**src/rtl/instr_encoder_loader.sv**
```systemverilog
// instr_encoder_loader
//   Producer side of the instruction-memory load path for the single-cycle
//   RISC-V core. Takes one field-level instruction per valid/ready handshake,
//   encodes it (lw, sw, R-type, beq), validates it, and writes the 32-bit word
//   to consecutive imem word addresses starting at 0.
//
// Ports
//   clk, reset          clock (rising edge) and asynchronous active-high reset
//   clear               synchronous abort: pointer/count to 0, back to IDLE
//   in_valid/in_ready   field handshake; in_ready is decoded from state
//   in_class            00=lw 01=sw 10=R-type 11=beq
//   in_funct3/funct7b5  R-type function selectors
//   in_rd/rs1/rs2       register fields
//   in_imm              13-bit signed immediate
//   imem_we/addr/wdata  registered one-cycle write port toward imem
//   count               words written since reset/clear
//   full                count has reached DEPTH
//   err                 one-cycle pulse when fields were rejected
module instr_encoder_loader #(
    parameter int DEPTH  = 64,
    parameter int ADDR_W = 6
) (
    input  logic              clk,
    input  logic              reset,
    input  logic              clear,
    input  logic              in_valid,
    output logic              in_ready,
    input  logic [1:0]        in_class,
    input  logic [2:0]        in_funct3,
    input  logic              in_funct7b5,
    input  logic [4:0]        in_rd,
    input  logic [4:0]        in_rs1,
    input  logic [4:0]        in_rs2,
    input  logic [12:0]       in_imm,
    output logic              imem_we,
    output logic [ADDR_W-1:0] imem_addr,
    output logic [31:0]       imem_wdata,
    output logic [ADDR_W:0]   count,
    output logic              full,
    output logic              err
);

    localparam logic [ADDR_W:0] DEPTH_CNT = (ADDR_W+1)'(DEPTH);

    typedef enum logic [1:0] {IDLE, ENC, WRITE, FULL} state_t;

    state_t state, state_next;

    logic [1:0]        cls_q;
    logic [2:0]        f3_q;
    logic              f7b5_q;
    logic [4:0]        rd_q, rs1_q, rs2_q;
    logic [12:0]       imm_q;
    logic [ADDR_W-1:0] pointer;

    logic [31:0]       enc_word;
    logic              enc_ok;
    logic [ADDR_W:0]   count_inc;

    logic              we_d, err_d, full_d;
    logic [31:0]       wdata_d;
    logic [ADDR_W-1:0] addr_d, pointer_d;
    logic [ADDR_W:0]   count_d;

    assign in_ready  = (state == IDLE) & ~full & ~clear;
    assign count_inc = count + (ADDR_W+1)'(1);

    // Encoder and validity check work on the captured fields, so the result
    // is stable throughout the ENC cycle regardless of what the producer does.
    always_comb begin
        enc_word = 32'h0;
        enc_ok   = 1'b1;
        case (cls_q)
            2'b00: begin
                enc_word = {imm_q[11:0], rs1_q, 3'b010, rd_q, 7'b0000011};
                enc_ok   = (imm_q[12] == imm_q[11]);
            end
            2'b01: begin
                enc_word = {imm_q[11:5], rs2_q, rs1_q, 3'b010, imm_q[4:0], 7'b0100011};
                enc_ok   = (imm_q[12] == imm_q[11]);
            end
            2'b10: begin
                enc_word = {1'b0, f7b5_q, 5'b00000, rs2_q, rs1_q, f3_q, rd_q, 7'b0110011};
                // funct7[5] only has meaning for sub and sra
                enc_ok   = ~f7b5_q | (f3_q == 3'b000) | (f3_q == 3'b101);
            end
            default: begin
                enc_word = {imm_q[12], imm_q[10:5], rs2_q, rs1_q, 3'b000,
                            imm_q[4:1], imm_q[11], 7'b1100011};
                enc_ok   = ~imm_q[0];
            end
        endcase
    end

    // State register
    always_ff @(posedge clk or posedge reset) begin
        if (reset) state <= IDLE;
        else       state <= state_next;
    end

    // Next-state logic; clear overrides every state including FULL
    always_comb begin
        state_next = state;
        if (clear) begin
            state_next = IDLE;
        end else begin
            case (state)
                IDLE:    if (in_valid && in_ready) state_next = ENC;
                ENC:     state_next = enc_ok ? WRITE : IDLE;
                WRITE:   state_next = (count_inc == DEPTH_CNT) ? FULL : IDLE;
                default: state_next = FULL;
            endcase
        end
    end

    // Next values of the registered outputs. The write strobe is raised on the
    // ENC->WRITE edge so it is high exactly during the WRITE cycle.
    always_comb begin
        we_d      = 1'b0;
        err_d     = 1'b0;
        wdata_d   = imem_wdata;
        addr_d    = imem_addr;
        pointer_d = pointer;
        count_d   = count;
        full_d    = full;
        if (clear) begin
            addr_d    = '0;
            pointer_d = '0;
            count_d   = '0;
            full_d    = 1'b0;
        end else begin
            case (state)
                ENC: begin
                    wdata_d = enc_word;
                    if (enc_ok) begin
                        we_d   = 1'b1;
                        addr_d = pointer;
                    end else begin
                        err_d  = 1'b1;
                    end
                end
                WRITE: begin
                    pointer_d = pointer + ADDR_W'(1);
                    count_d   = count_inc;
                    full_d    = (count_inc == DEPTH_CNT);
                end
                default: ;
            endcase
        end
    end

    // Output and pointer registers; the async reset also kills a strobe
    // that is in flight during WRITE.
    always_ff @(posedge clk or posedge reset) begin
        if (reset) begin
            imem_we    <= 1'b0;
            err        <= 1'b0;
            imem_wdata <= 32'h0;
            imem_addr  <= '0;
            pointer    <= '0;
            count      <= '0;
            full       <= 1'b0;
        end else begin
            imem_we    <= we_d;
            err        <= err_d;
            imem_wdata <= wdata_d;
            imem_addr  <= addr_d;
            pointer    <= pointer_d;
            count      <= count_d;
            full       <= full_d;
        end
    end

    // Field capture on a completed handshake
    always_ff @(posedge clk or posedge reset) begin
        if (reset) begin
            cls_q  <= 2'b00;
            f3_q   <= 3'b000;
            f7b5_q <= 1'b0;
            rd_q   <= 5'd0;
            rs1_q  <= 5'd0;
            rs2_q  <= 5'd0;
            imm_q  <= 13'd0;
        end else if (in_valid && in_ready) begin
            cls_q  <= in_class;
            f3_q   <= in_funct3;
            f7b5_q <= in_funct7b5;
            rd_q   <= in_rd;
            rs1_q  <= in_rs1;
            rs2_q  <= in_rs2;
            imm_q  <= in_imm;
        end
    end

endmodule

```
**config.mk**
```make
export PLATFORM = asap7
export DESIGN_NAME = instr_encoder_loader
export DESIGN_NICKNAME = d
export VERILOG_FILES = /design/src/rtl/instr_encoder_loader.sv
export SDC_FILE = /design/constraint.sdc
export NUM_CORES = 1
export LEC_CHECK = 0
export BUFFER_PORTS_ARGS = -buffer_cell BUFx2_ASAP7_75t_R
export CAP_MARGIN = 20
export CORE_MARGIN = 2.5
export CORE_UTILIZATION = 30
export CORNER = BC
export DETAILED_ROUTE_END_ITERATION = 8
export GPL_ROUTABILITY_DRIVEN = 0
export GPL_TIMING_DRIVEN = 0
export REMOVE_ABC_BUFFERS = 1
export SETUP_SLACK_MARGIN = 50.0
export SYNTH_ARGS = -nofsm -noshare
export SYNTH_HDL_FRONTEND = slang
export SYNTH_SLANG_ARGS = --single-unit
```
**constraint.sdc**
```tcl
# times in ps, capacitances in fF
create_clock -name clk -period 230 [get_ports clk]
set_clock_uncertainty 15 [all_clocks]
set_input_delay 23 -clock clk [delete_from_list [all_inputs] [get_ports clk]]
set_output_delay 23 -clock clk [all_outputs]
set_load 5 [all_outputs]
```
==> results of run 1 <==
==> worst reg2reg max path, stage by stage (launching register included) <==
cell and delay [ps]:
DFFASRHQNx1 53, INVx3 10, OR5x2 40, BUFx6f 17
BUFx12f 19, NAND2x1 16, OA21x2 17
==> through the flow <==
step | setup TNS [ps] | power (mW)
finish | 0 | 1.608
global route | 0 | 1.664
CTS | 0 | 1.604
detailed placement | -3247 | 1.158
global placement | -9399 | 1.157
floorplan | -4538 | 1.031
==> cell usage after synthesis <==
library cell,n
AND2x2,13
AND3x1,10
AND4x1,4
AO211x2,1
AO21x1,17
AO33x2,6
AOI211x1,1
AOI21x1,5
BUFx12f,2
BUFx2,14
BUFx3,4
BUFx4f,4
BUFx6f,2
DFFASRHQNx1,87
INVx1,62
INVx2,3
NAND2x1,52
NAND3x1,1
NOR2x1,7
OA211x2,13
OA21x2,41
OAI21x1,11
OR2x2,1
OR3x1,13
OR4x1,3
OR5x1,4
TIEHIx1,1
TIELOx1,1
XNOR2x2,9
==> final cells by class <==
class                      instances  area share, %
sequential                        87          37.65
multi-input combinational        217          25.83
timing repair buffer             241          23.34
tie                               89          4.444
tap                              102          3.395
inverter                          65          3.362
clock buffer                      12          1.598
clock inverter                     4         0.3828
==> worst paths after layout <==
kind	end	slack (ps)	depth (start not counted)
max	imm_q[1]$_DFFE_PP0P_	29	6
min	imm_q[7]$_DFFE_PP0P_	4	6
max reg2reg	imm_q[1]$_DFFE_PP0P_	29	6
min reg2reg	imem_wdata[1]$_DFFE_PP0P_	23	1
max in group asynchronous	rs1_q[0]$_DFFE_PP0P_	127	8
min in group clk	rd_q[3]$_DFFE_PP0P_	6	5
==> kinds of logic (layout without fill, tap and decap cells) <==
| logic type | count (synthesis) | after routing | synth area share (%) |
|---|---|---|---|
| AOI/OAI and AO/OA | 95 | 96 | 17.19 |
| DFF | 87 | 87 | 54.85 |
| and+or+nand+nor | 108 | 112 | 16.20 |
| buffers and inverters | 91 | 322 | 9.214 |
| xor gates and xnor gates | 9 | 9 | 2.401 |
| other | 2 | 89 | 0.1455 |
==> report_power, final <==
part / internal (mW) / total [mW] / leakage, nW / switching, mW
Combinational: 0.275 / 0.586 / 35.9 / 0.311
Clock: 0.159 / 0.364 / 1.35 / 0.205
Sequential: 0.593 / 0.657 / 10.0 / 0.0644
==> registers in the layout (all words and copies together) (netlist names), 3 cells and up <==
register / flops
imem_wdata: 29
rd_q: 5
imm_q: 13
rs2_q: 5
pointer: 6
count: 7
f3_q: 3
rs1_q: 5
imem_addr: 6
==> metal layers <==
| layer | vias up | wire length, µm | GRT usage (%) |
|---|---|---|---|
| M7 | - | 0 | 0 |
| M6 | 0 | 0 | 0 |
| M5 | 0 | 59 | 1.658 |
| M4 | 50 | 161 | 2.200 |
| M3 | 250 | 787 | 10.24 |
| M2 | 2658 | 616 | 10.72 |
| M1 | 1824 | - | - |
==> timing repair <==
action                                 4_1_cts  5_1_grt
gates cloned                                 4        4
hold buffers                               109        0
pin swaps                                   11       15
endpoints found under the hold margin       64        0
gates resized for setup                     21       14
setup buffers                               30       12
setup endpoints to repair                   86       83
==> impl_metrics.tcl, run 1 <==
set metrics [dict create \
    status "finished clean" \
    drc_errors 0 \
    routed_via_density 5.853 \
    layout_commonest_cell "BUFx2" \
    wl_per_cell_um 1.988 \
    cp-end-kind "register" \
    syn_avg_cell_area_um2 0.1534 \
    dp.cells 642 \
    clk_latency_ps 49 \
    synth_area_leaders "DFFASRHQNx1, NAND2x1, OA21x2" \
    h-tree-depth 3 \
    synth.largest_area_cell "DFFASRHQNx1" \
    place_ws_ps -65.55 \
    crit_family "flip-flops" \
    fin_crit_sh_pct 87.32 \
    slowest_delay_ps 53 \
    maxCapViolCount 0 \
    final_core_util_pct 45.14 \
    rsz0062_at_grt "yes" \
    grt_max_degree 39 \
    ys_warn_count 1 \
    grt_pass1_vias 4406 \
    drv_slew 0 \
    nets 748 \
    ios 87 \
    slew_headroom_pct 74.11 \
    fmax_mhz 4979 \
    rows 51 \
    clk_pin_slew_ps 21 \
    overflow 0 \
    clock_sinks 87 \
    io_buffers 84 \
    vias 4782 \
    yosysUniqueCellTypes 29 \
    grt_pass1_wl_um 2355 \
    synth_top_area_share_pct 54.85 \
    die-height_um 19.16 \
    crit_chain "INVx3 > OR5x2 > BUFx6f > BUFx12f > NAND2x1 > OA21x2" \
    hp-class "in2async" \
    critPathArrivalTime_ps 222 \
    dr.pass1.iters 4 \
    leakagePower_nw 47.29 \
    multiInputGateArea_um2 22.63 \
    fin_area_um2 87.60 \
    fin_crit_ps 200.8 \
    coreArea_um2 194.1 \
    drt_wl_total_um 1624 \
    fill_cells 972 \
    setup_viol 0 \
    crit_slowest_cell "DFFASRHQNx1" \
    critical_path_buf_inv_count 3 \
    dieArea_um2 367.0 \
    layout_common_cells "BUFx2, DFFASRHQNx1, TIEHIx1, INVx1, NAND2x1" \
    cts-buffers-inserted 9 \
    seq_area_um2 32.98 \
    area_growth_pct 45.68 \
    synth.cell_area_um2 60.13 \
    initial_core_util_pct 30.98 \
    stdcell_count 817 \
    cp-startpoint "state[0]$_DFFE_PP0P_" \
    ys_ff_latch 87 \
    dp_hpwl_um 957.4 \
    power.density_nw_per_um2 18350 \
    ant_nets 0 \
    peakVddDrop_uv 4757 \
    worstSetupPathType "reg2reg" \
    cts_tree "done" \
    drive_above_1_share_pct 50.21 \
    syn_inst 392 \
    tightestPinTransition_ps 82.86 \
    whs_ps 4.399 \
    track_usage_pct 5.094 \
    worstPathMaxFanout 14 \
    clockRootBuffer "BUFx4" \
    required_ps 251 \
    placed_cell_area_um2 71.37 \
    drtIter0Drc 94 \
    die-width_um 19.16 \
    ys_seq_area_share_pct 54.85 \
    clockBufferDepth 2 \
    reg2reg_from "state[0]$_DFFE_PP0P_" \
    hold_viol_final 0 \
    diodes 0 \
    worst_setup_path_start_kind "register" \
    setup_slack_ps 29.16 \
]
(Power assumes the default switching activity.)
==> run 2: changes to the inputs <==
clock period = 210 ps   (was 230 ps; I/O delays follow)
==> impl_metrics.tcl, run 2 (same netlist as run 1, synthesis figures left out) <==
set metrics [dict create \
    status "finished clean" \
    clock_sinks 87 \
    finalSetupTns_ps 0 \
    peakVddDrop_uv 5474 \
    largest_reg_flops 29 \
    track_usage_pct 5.113 \
    worst_setup_path_start_kind "register" \
    drive_above_1_share_pct 52.49 \
    coreArea_um2 194.1 \
    routed_via_density 5.794 \
    whs_path_depth 4 \
    dieArea_um2 367.0 \
    clockBufferDepth 2 \
    slew_headroom_pct 71.93 \
    m3_usage_pct 10.33 \
    fin_crit_sh_pct 95.95 \
    slowest_delay_ps 52 \
    crit_slowest_cell "OR5x2" \
    placed_cell_area_um2 71.37 \
    drc_errors 0 \
    hp-class "in2reg" \
    grt_busiest_layer "M2" \
    cp_num_cells 5 \
    dr.pass1.iters 4 \
    wl_per_cell_um 1.942 \
    leakagePower_nw 51.75 \
    grt_max_degree 39 \
    p_seq_share_pct 38.9 \
    grt_pass1_wl_um 2372 \
    required_ps 232 \
    clk_pin_slew_ps 21 \
    crit_family "simple AND/OR/NAND/NOR gates" \
    critical_path_buf_inv_count 2 \
    die-width_um 19.16 \
    fmax_mhz 4963 \
    maxCapViolCount 0 \
    whs_ps 1.777 \
    dp.cells 642 \
    cp-startpoint "state[1]$_DFFE_PP0P_" \
    clockRootBuffer "BUFx4" \
    hold_viol_final 0 \
    rsz0062_at_grt "yes" \
    drt_wl_total_um 1641 \
    final_core_util_pct 46.92 \
    m4WireLength_um 147 \
    reg2reg_from "state[1]$_DFFE_PP0P_" \
    overflow 0 \
    worstPathMaxFanout 14 \
    fin_area_um2 91.05 \
    pwr-share-clk_pct 21.8 \
    io_buffers 84 \
    h-tree-depth 3 \
    cts_tree "done" \
    ant_nets 0 \
    worstSetupPathType "reg2reg" \
    rr_worst_depth 5 \
    nets 776 \
    worstHoldStart "clear" \
    ios 87 \
    drtIter0Drc 109 \
    setup_viol 0 \
    fin_crit_ps 201.5 \
    cts-buffers-inserted 9 \
    die-height_um 19.16 \
    initial_core_util_pct 30.98 \
    grt_pass1_vias 4479 \
    dr_wl_m3_um 798 \
    diodes 0 \
    power.density_nw_per_um2 20170 \
    drv_slew 0 \
    crit_chain "INVx2 > OR5x2 > BUFx6f > NAND2x1 > OA21x2" \
    swShare_pct 35.42 \
    gr-usage-m2_pct 10.73 \
    layout_commonest_cell "BUFx2" \
    vias 4896 \
    dp_hpwl_um 957.4 \
    comb_power_share_pct 39.3 \
    critPathArrivalTime_ps 223 \
    power.switching_mw 0.6506 \
    layout_common_cells "BUFx2, BUFx3, DFFASRHQNx1, TIEHIx1, INVx1" \
    m4_usage_pct 2.200 \
    top_register "imem_wdata" \
    cp-end-kind "register" \
    clk_latency_ps 49 \
    tightestPinTransition_ps 89.83 \
    largestRegisters "imem_wdata (29), imm_q (13), count (7)" \
    m2_length_um 638 \
    area_growth_pct 51.43 \
    stdcell_count 845 \
    rows 51 \
    p_int_mw 1.186 \
]
-- run 2: cell count changes in the layout (fill, tap and decap cells not counted), sizes merged --
cell / previous run / this run
OR3: 15 / 13
AND3: 11 / 13
BUF: 253 / 281
-- run 2: cell type report --
type,instances,area [µm²]
timing repair buffer,269,23.49
multi-input combinational,217,22.99
clock buffer,12,1.400
tie,89,3.893
tap,102,2.974
clock inverter,4,0.3353
fill,946,103.0
sequential,87,32.98
inverter,65,2.989
-- run 2: tightest hold or removal path, cell delays in order --
cell	delay (ps)
BUFx2	10
BUFx2	17
BUFx2	22
AOI21x1	8
-- run 2: metrics by stage --
stage / setup WS, ps / total power [mW]
final: 8.497 / 1.837
after global routing: 7.584 / 1.899
after CTS: 12.98 / 1.804
after detailed placement: -85.55 / 1.268
after global placement: -200.6 / 1.268
after floorplan: -142.3 / 1.129
-- run 2: power groups by stage --
stage	Clock (mW)	Sequential, mW	Combinational [mW]
floorplan	0	0.741	0.388
global placement	0	0.752	0.515
detailed placement	0	0.749	0.519
CTS	0.408	0.715	0.681
global route	0.423	0.721	0.755
finish	0.400	0.715	0.722
-- run 2: what timing repair did --
| action | 4_1_cts | 5_1_grt |
|---|---|---|
| hold endpoints to repair | 64 | 0 |
| gates cloned | 4 | 3 |
| endpoints found under the setup margin | 122 | 131 |
| setup buffers | 48 | 24 |
| hold buffers | 108 | 0 |
| resized for setup | 63 | 29 |
| pin swaps | 12 | 16 |
-- run 2: final timing paths --
| kind | to | slack [ps] |
|---|---|---|
| max | imm_q[1]$_DFFE_PP0P_ | 8 |
| min | state[0]$_DFFE_PP0P_ | 2 |
| max reg2reg | imm_q[1]$_DFFE_PP0P_ | 8 |
| min reg2reg | imem_wdata[26]$_DFFE_PP0P_ | 31 |
| max in group asynchronous | rs1_q[0]$_DFFE_PP0P_ | 124 |
| min in group asynchronous | imem_wdata[12]$_DFFE_PP0P_ | 5 |
-- run 2: metal layers --
metal	share of wire, %	vias up
M1	-	1880
M2	39	2709
M3	49	253
M4	9.0	54
M5	3.5	0
M6	0	0
M7	0	-
==> run 3: changes to the inputs <==
CTS_BUF_LIST = BUFx2_ASAP7_75t_R   (was not set)
==> impl_metrics.tcl, run 3 (same netlist as run 1, synthesis figures left out) <==
set metrics [dict create \
    status "finished clean" \
    worstPathMaxFanout 5 \
    rsz0062_at_grt "yes" \
    required_ps 232 \
    overflow 0 \
    largestRegisters "imem_wdata (29), imm_q (13), count (7)" \
    nets 845 \
    fin_total_pwr_mw 1.835 \
    diodes 0 \
    coreArea_um2 194.1 \
    wl_per_cell_um 1.988 \
    layout_commonest_cell "BUFx2" \
    vias 5345 \
    clk_latency_ps 52 \
    rows 51 \
    dr_wl_m3_um 887 \
    cts-buffers-inserted 9 \
    maxCapViolCount 0 \
    m4WireLength_um 192 \
    hp-class "in2reg" \
    whs_ps 3.716 \
    area_growth_pct 63.05 \
    cp-end-kind "register" \
    dp.cells 642 \
    h-tree-depth 3 \
    io_buffers 84 \
    drt_wl_total_um 1817 \
    drv_slew 0 \
    drc_errors 0 \
    ant_nets 0 \
    worstSetupPathType "reg2reg" \
    fin_crit_ps 208.5 \
    fmax_mhz 4796 \
    crit_chain "INVx2 > OR5x2 > BUFx6f > BUFx16f > NAND2x1 > OA21x2" \
    fin_crit_sh_pct 99.30 \
    largest_reg_flops 29 \
    dr.pass1.iters 6 \
    critPathArrivalTime_ps 231 \
    dp_hpwl_um 957.4 \
    slowest_delay_ps 53 \
    cp-startpoint "state[1]$_DFFE_PP0P_" \
    routed_via_density 5.848 \
    worst_setup_path_start_kind "register" \
    power.density_nw_per_um2 18710 \
    grt_max_degree 35 \
    cts_tree "done" \
    tightestPinTransition_ps 85.82 \
    grt_pass1_wl_um 2582 \
    ios 87 \
    finalSetupTns_ps 0 \
    peakVddDrop_uv 4462 \
    clock_sinks 87 \
    drtIter0Drc 97 \
    drive_above_1_share_pct 58.25 \
    initial_core_util_pct 30.98 \
    dieArea_um2 367.0 \
    slew_headroom_pct 73.18 \
    crit_slowest_cell "DFFASRHQNx1" \
    worstHoldStart "in_class[1]" \
    track_usage_pct 5.614 \
    top_register "imem_wdata" \
    setup_slack_ps 1.478 \
    clockBufferDepth 2 \
    m2_length_um 669 \
    die-width_um 19.16 \
    leakagePower_nw 59.18 \
    place_ws_ps -85.55 \
    clk_pin_slew_ps 33 \
    setup_viol 0 \
    clockRootBuffer "BUFx2" \
    grt_pass1_vias 4805 \
    stdcell_count 914 \
    reg2reg_from "state[1]$_DFFE_PP0P_" \
    hold_viol_final 0 \
    layout_common_cells "BUFx2, BUFx3, DFFASRHQNx1, TIEHIx1, INVx1" \
    reg2reg_slack_ps 1 \
    die-height_um 19.16 \
]
run 3: cell types whose count changed in the layout (fill, tap and decap cells not counted), moves of 3 or more:
cell     change
NAND2x2     +16
BUFx2       +42
BUFx3       +21
NAND2x1     -16
BUFx6f       +8
BUFx12f      +3
BUFx4        -8
OR3x2        +3
run 3: per-stage QoR:
stage	cell area [µm²]	util [%]
2_1_floorplan	61.28	-
3_3_place_gp	70.38	36.26
3_5_place_dp	71.37	36.77
4_1_cts	92.39	47.61
5_1_grt	98.04	50.51
6_report	98.04	50.51
run 3: cell type report:
type / count / area (µm²)
tap: 102 / 2.974
tie: 89 / 3.893
fill: 947 / 96.04
timing repair buffer: 336 / 29.90
sequential: 87 / 32.98
clock buffer: 10 / 0.7290
inverter: 65 / 2.960
multi-input combinational: 219 / 24.14
clock inverter: 6 / 0.4520
run 3: final timing paths:
kind	depth (start not counted)	end
min in group asynchronous	7	imem_wdata[12]$_DFFE_PP0P_
max in group asynchronous	8	rs1_q[0]$_DFFE_PP0P_
worst max-delay path	6	rs1_q[0]$_DFFE_PP0P_
worst max register to register	6	rs1_q[0]$_DFFE_PP0P_
worst min register to register	2	imem_wdata[26]$_DFFE_PP0P_
worst min-delay path	5	cls_q[1]$_DFFE_PP0P_
run 3: what timing repair did:
| item | CTS | global route |
|---|---|---|
| hold buffers | 130 | 13 |
| cloned | 8 | 6 |
| setup endpoints to repair | 134 | 134 |
| resized for setup | 90 | 39 |
| pin swaps | 14 | 31 |
| hold endpoints to repair | 64 | 13 |
| setup buffers | 71 | 28 |
run 3: metal layers:
layer / global-route usage, % / up-vias / part of all wire, %
M6: 0 / 0 / 0
M7: 0 / - / 0
M2: 11.75 / 2970 / 37
M4: 2.498 / 55 / 11
M1: - / 2022 / -
M3: 11.29 / 298 / 49
M5: 1.811 / 0 / 3.7
run 3: worst max-delay path: cells and delay by family, from the launching register on:
family | cells | cell delay, ps
AOI/OAI and AO/OA | 1 | 16
buffers and inverters | 3 | 52
DFF | 1 | 53
and+or+nand+nor | 2 | 52
run 3: where the power goes:
| part | leakage [nW] | switching [mW] | total [mW] | internal [mW] |
|---|---|---|---|---|
| logic | 48.4 | 0.381 | 0.804 | 0.422 |
| registers | 10.0 | 0.0724 | 0.721 | 0.649 |
| clock network | 0.745 | 0.229 | 0.310 | 0.0802 |
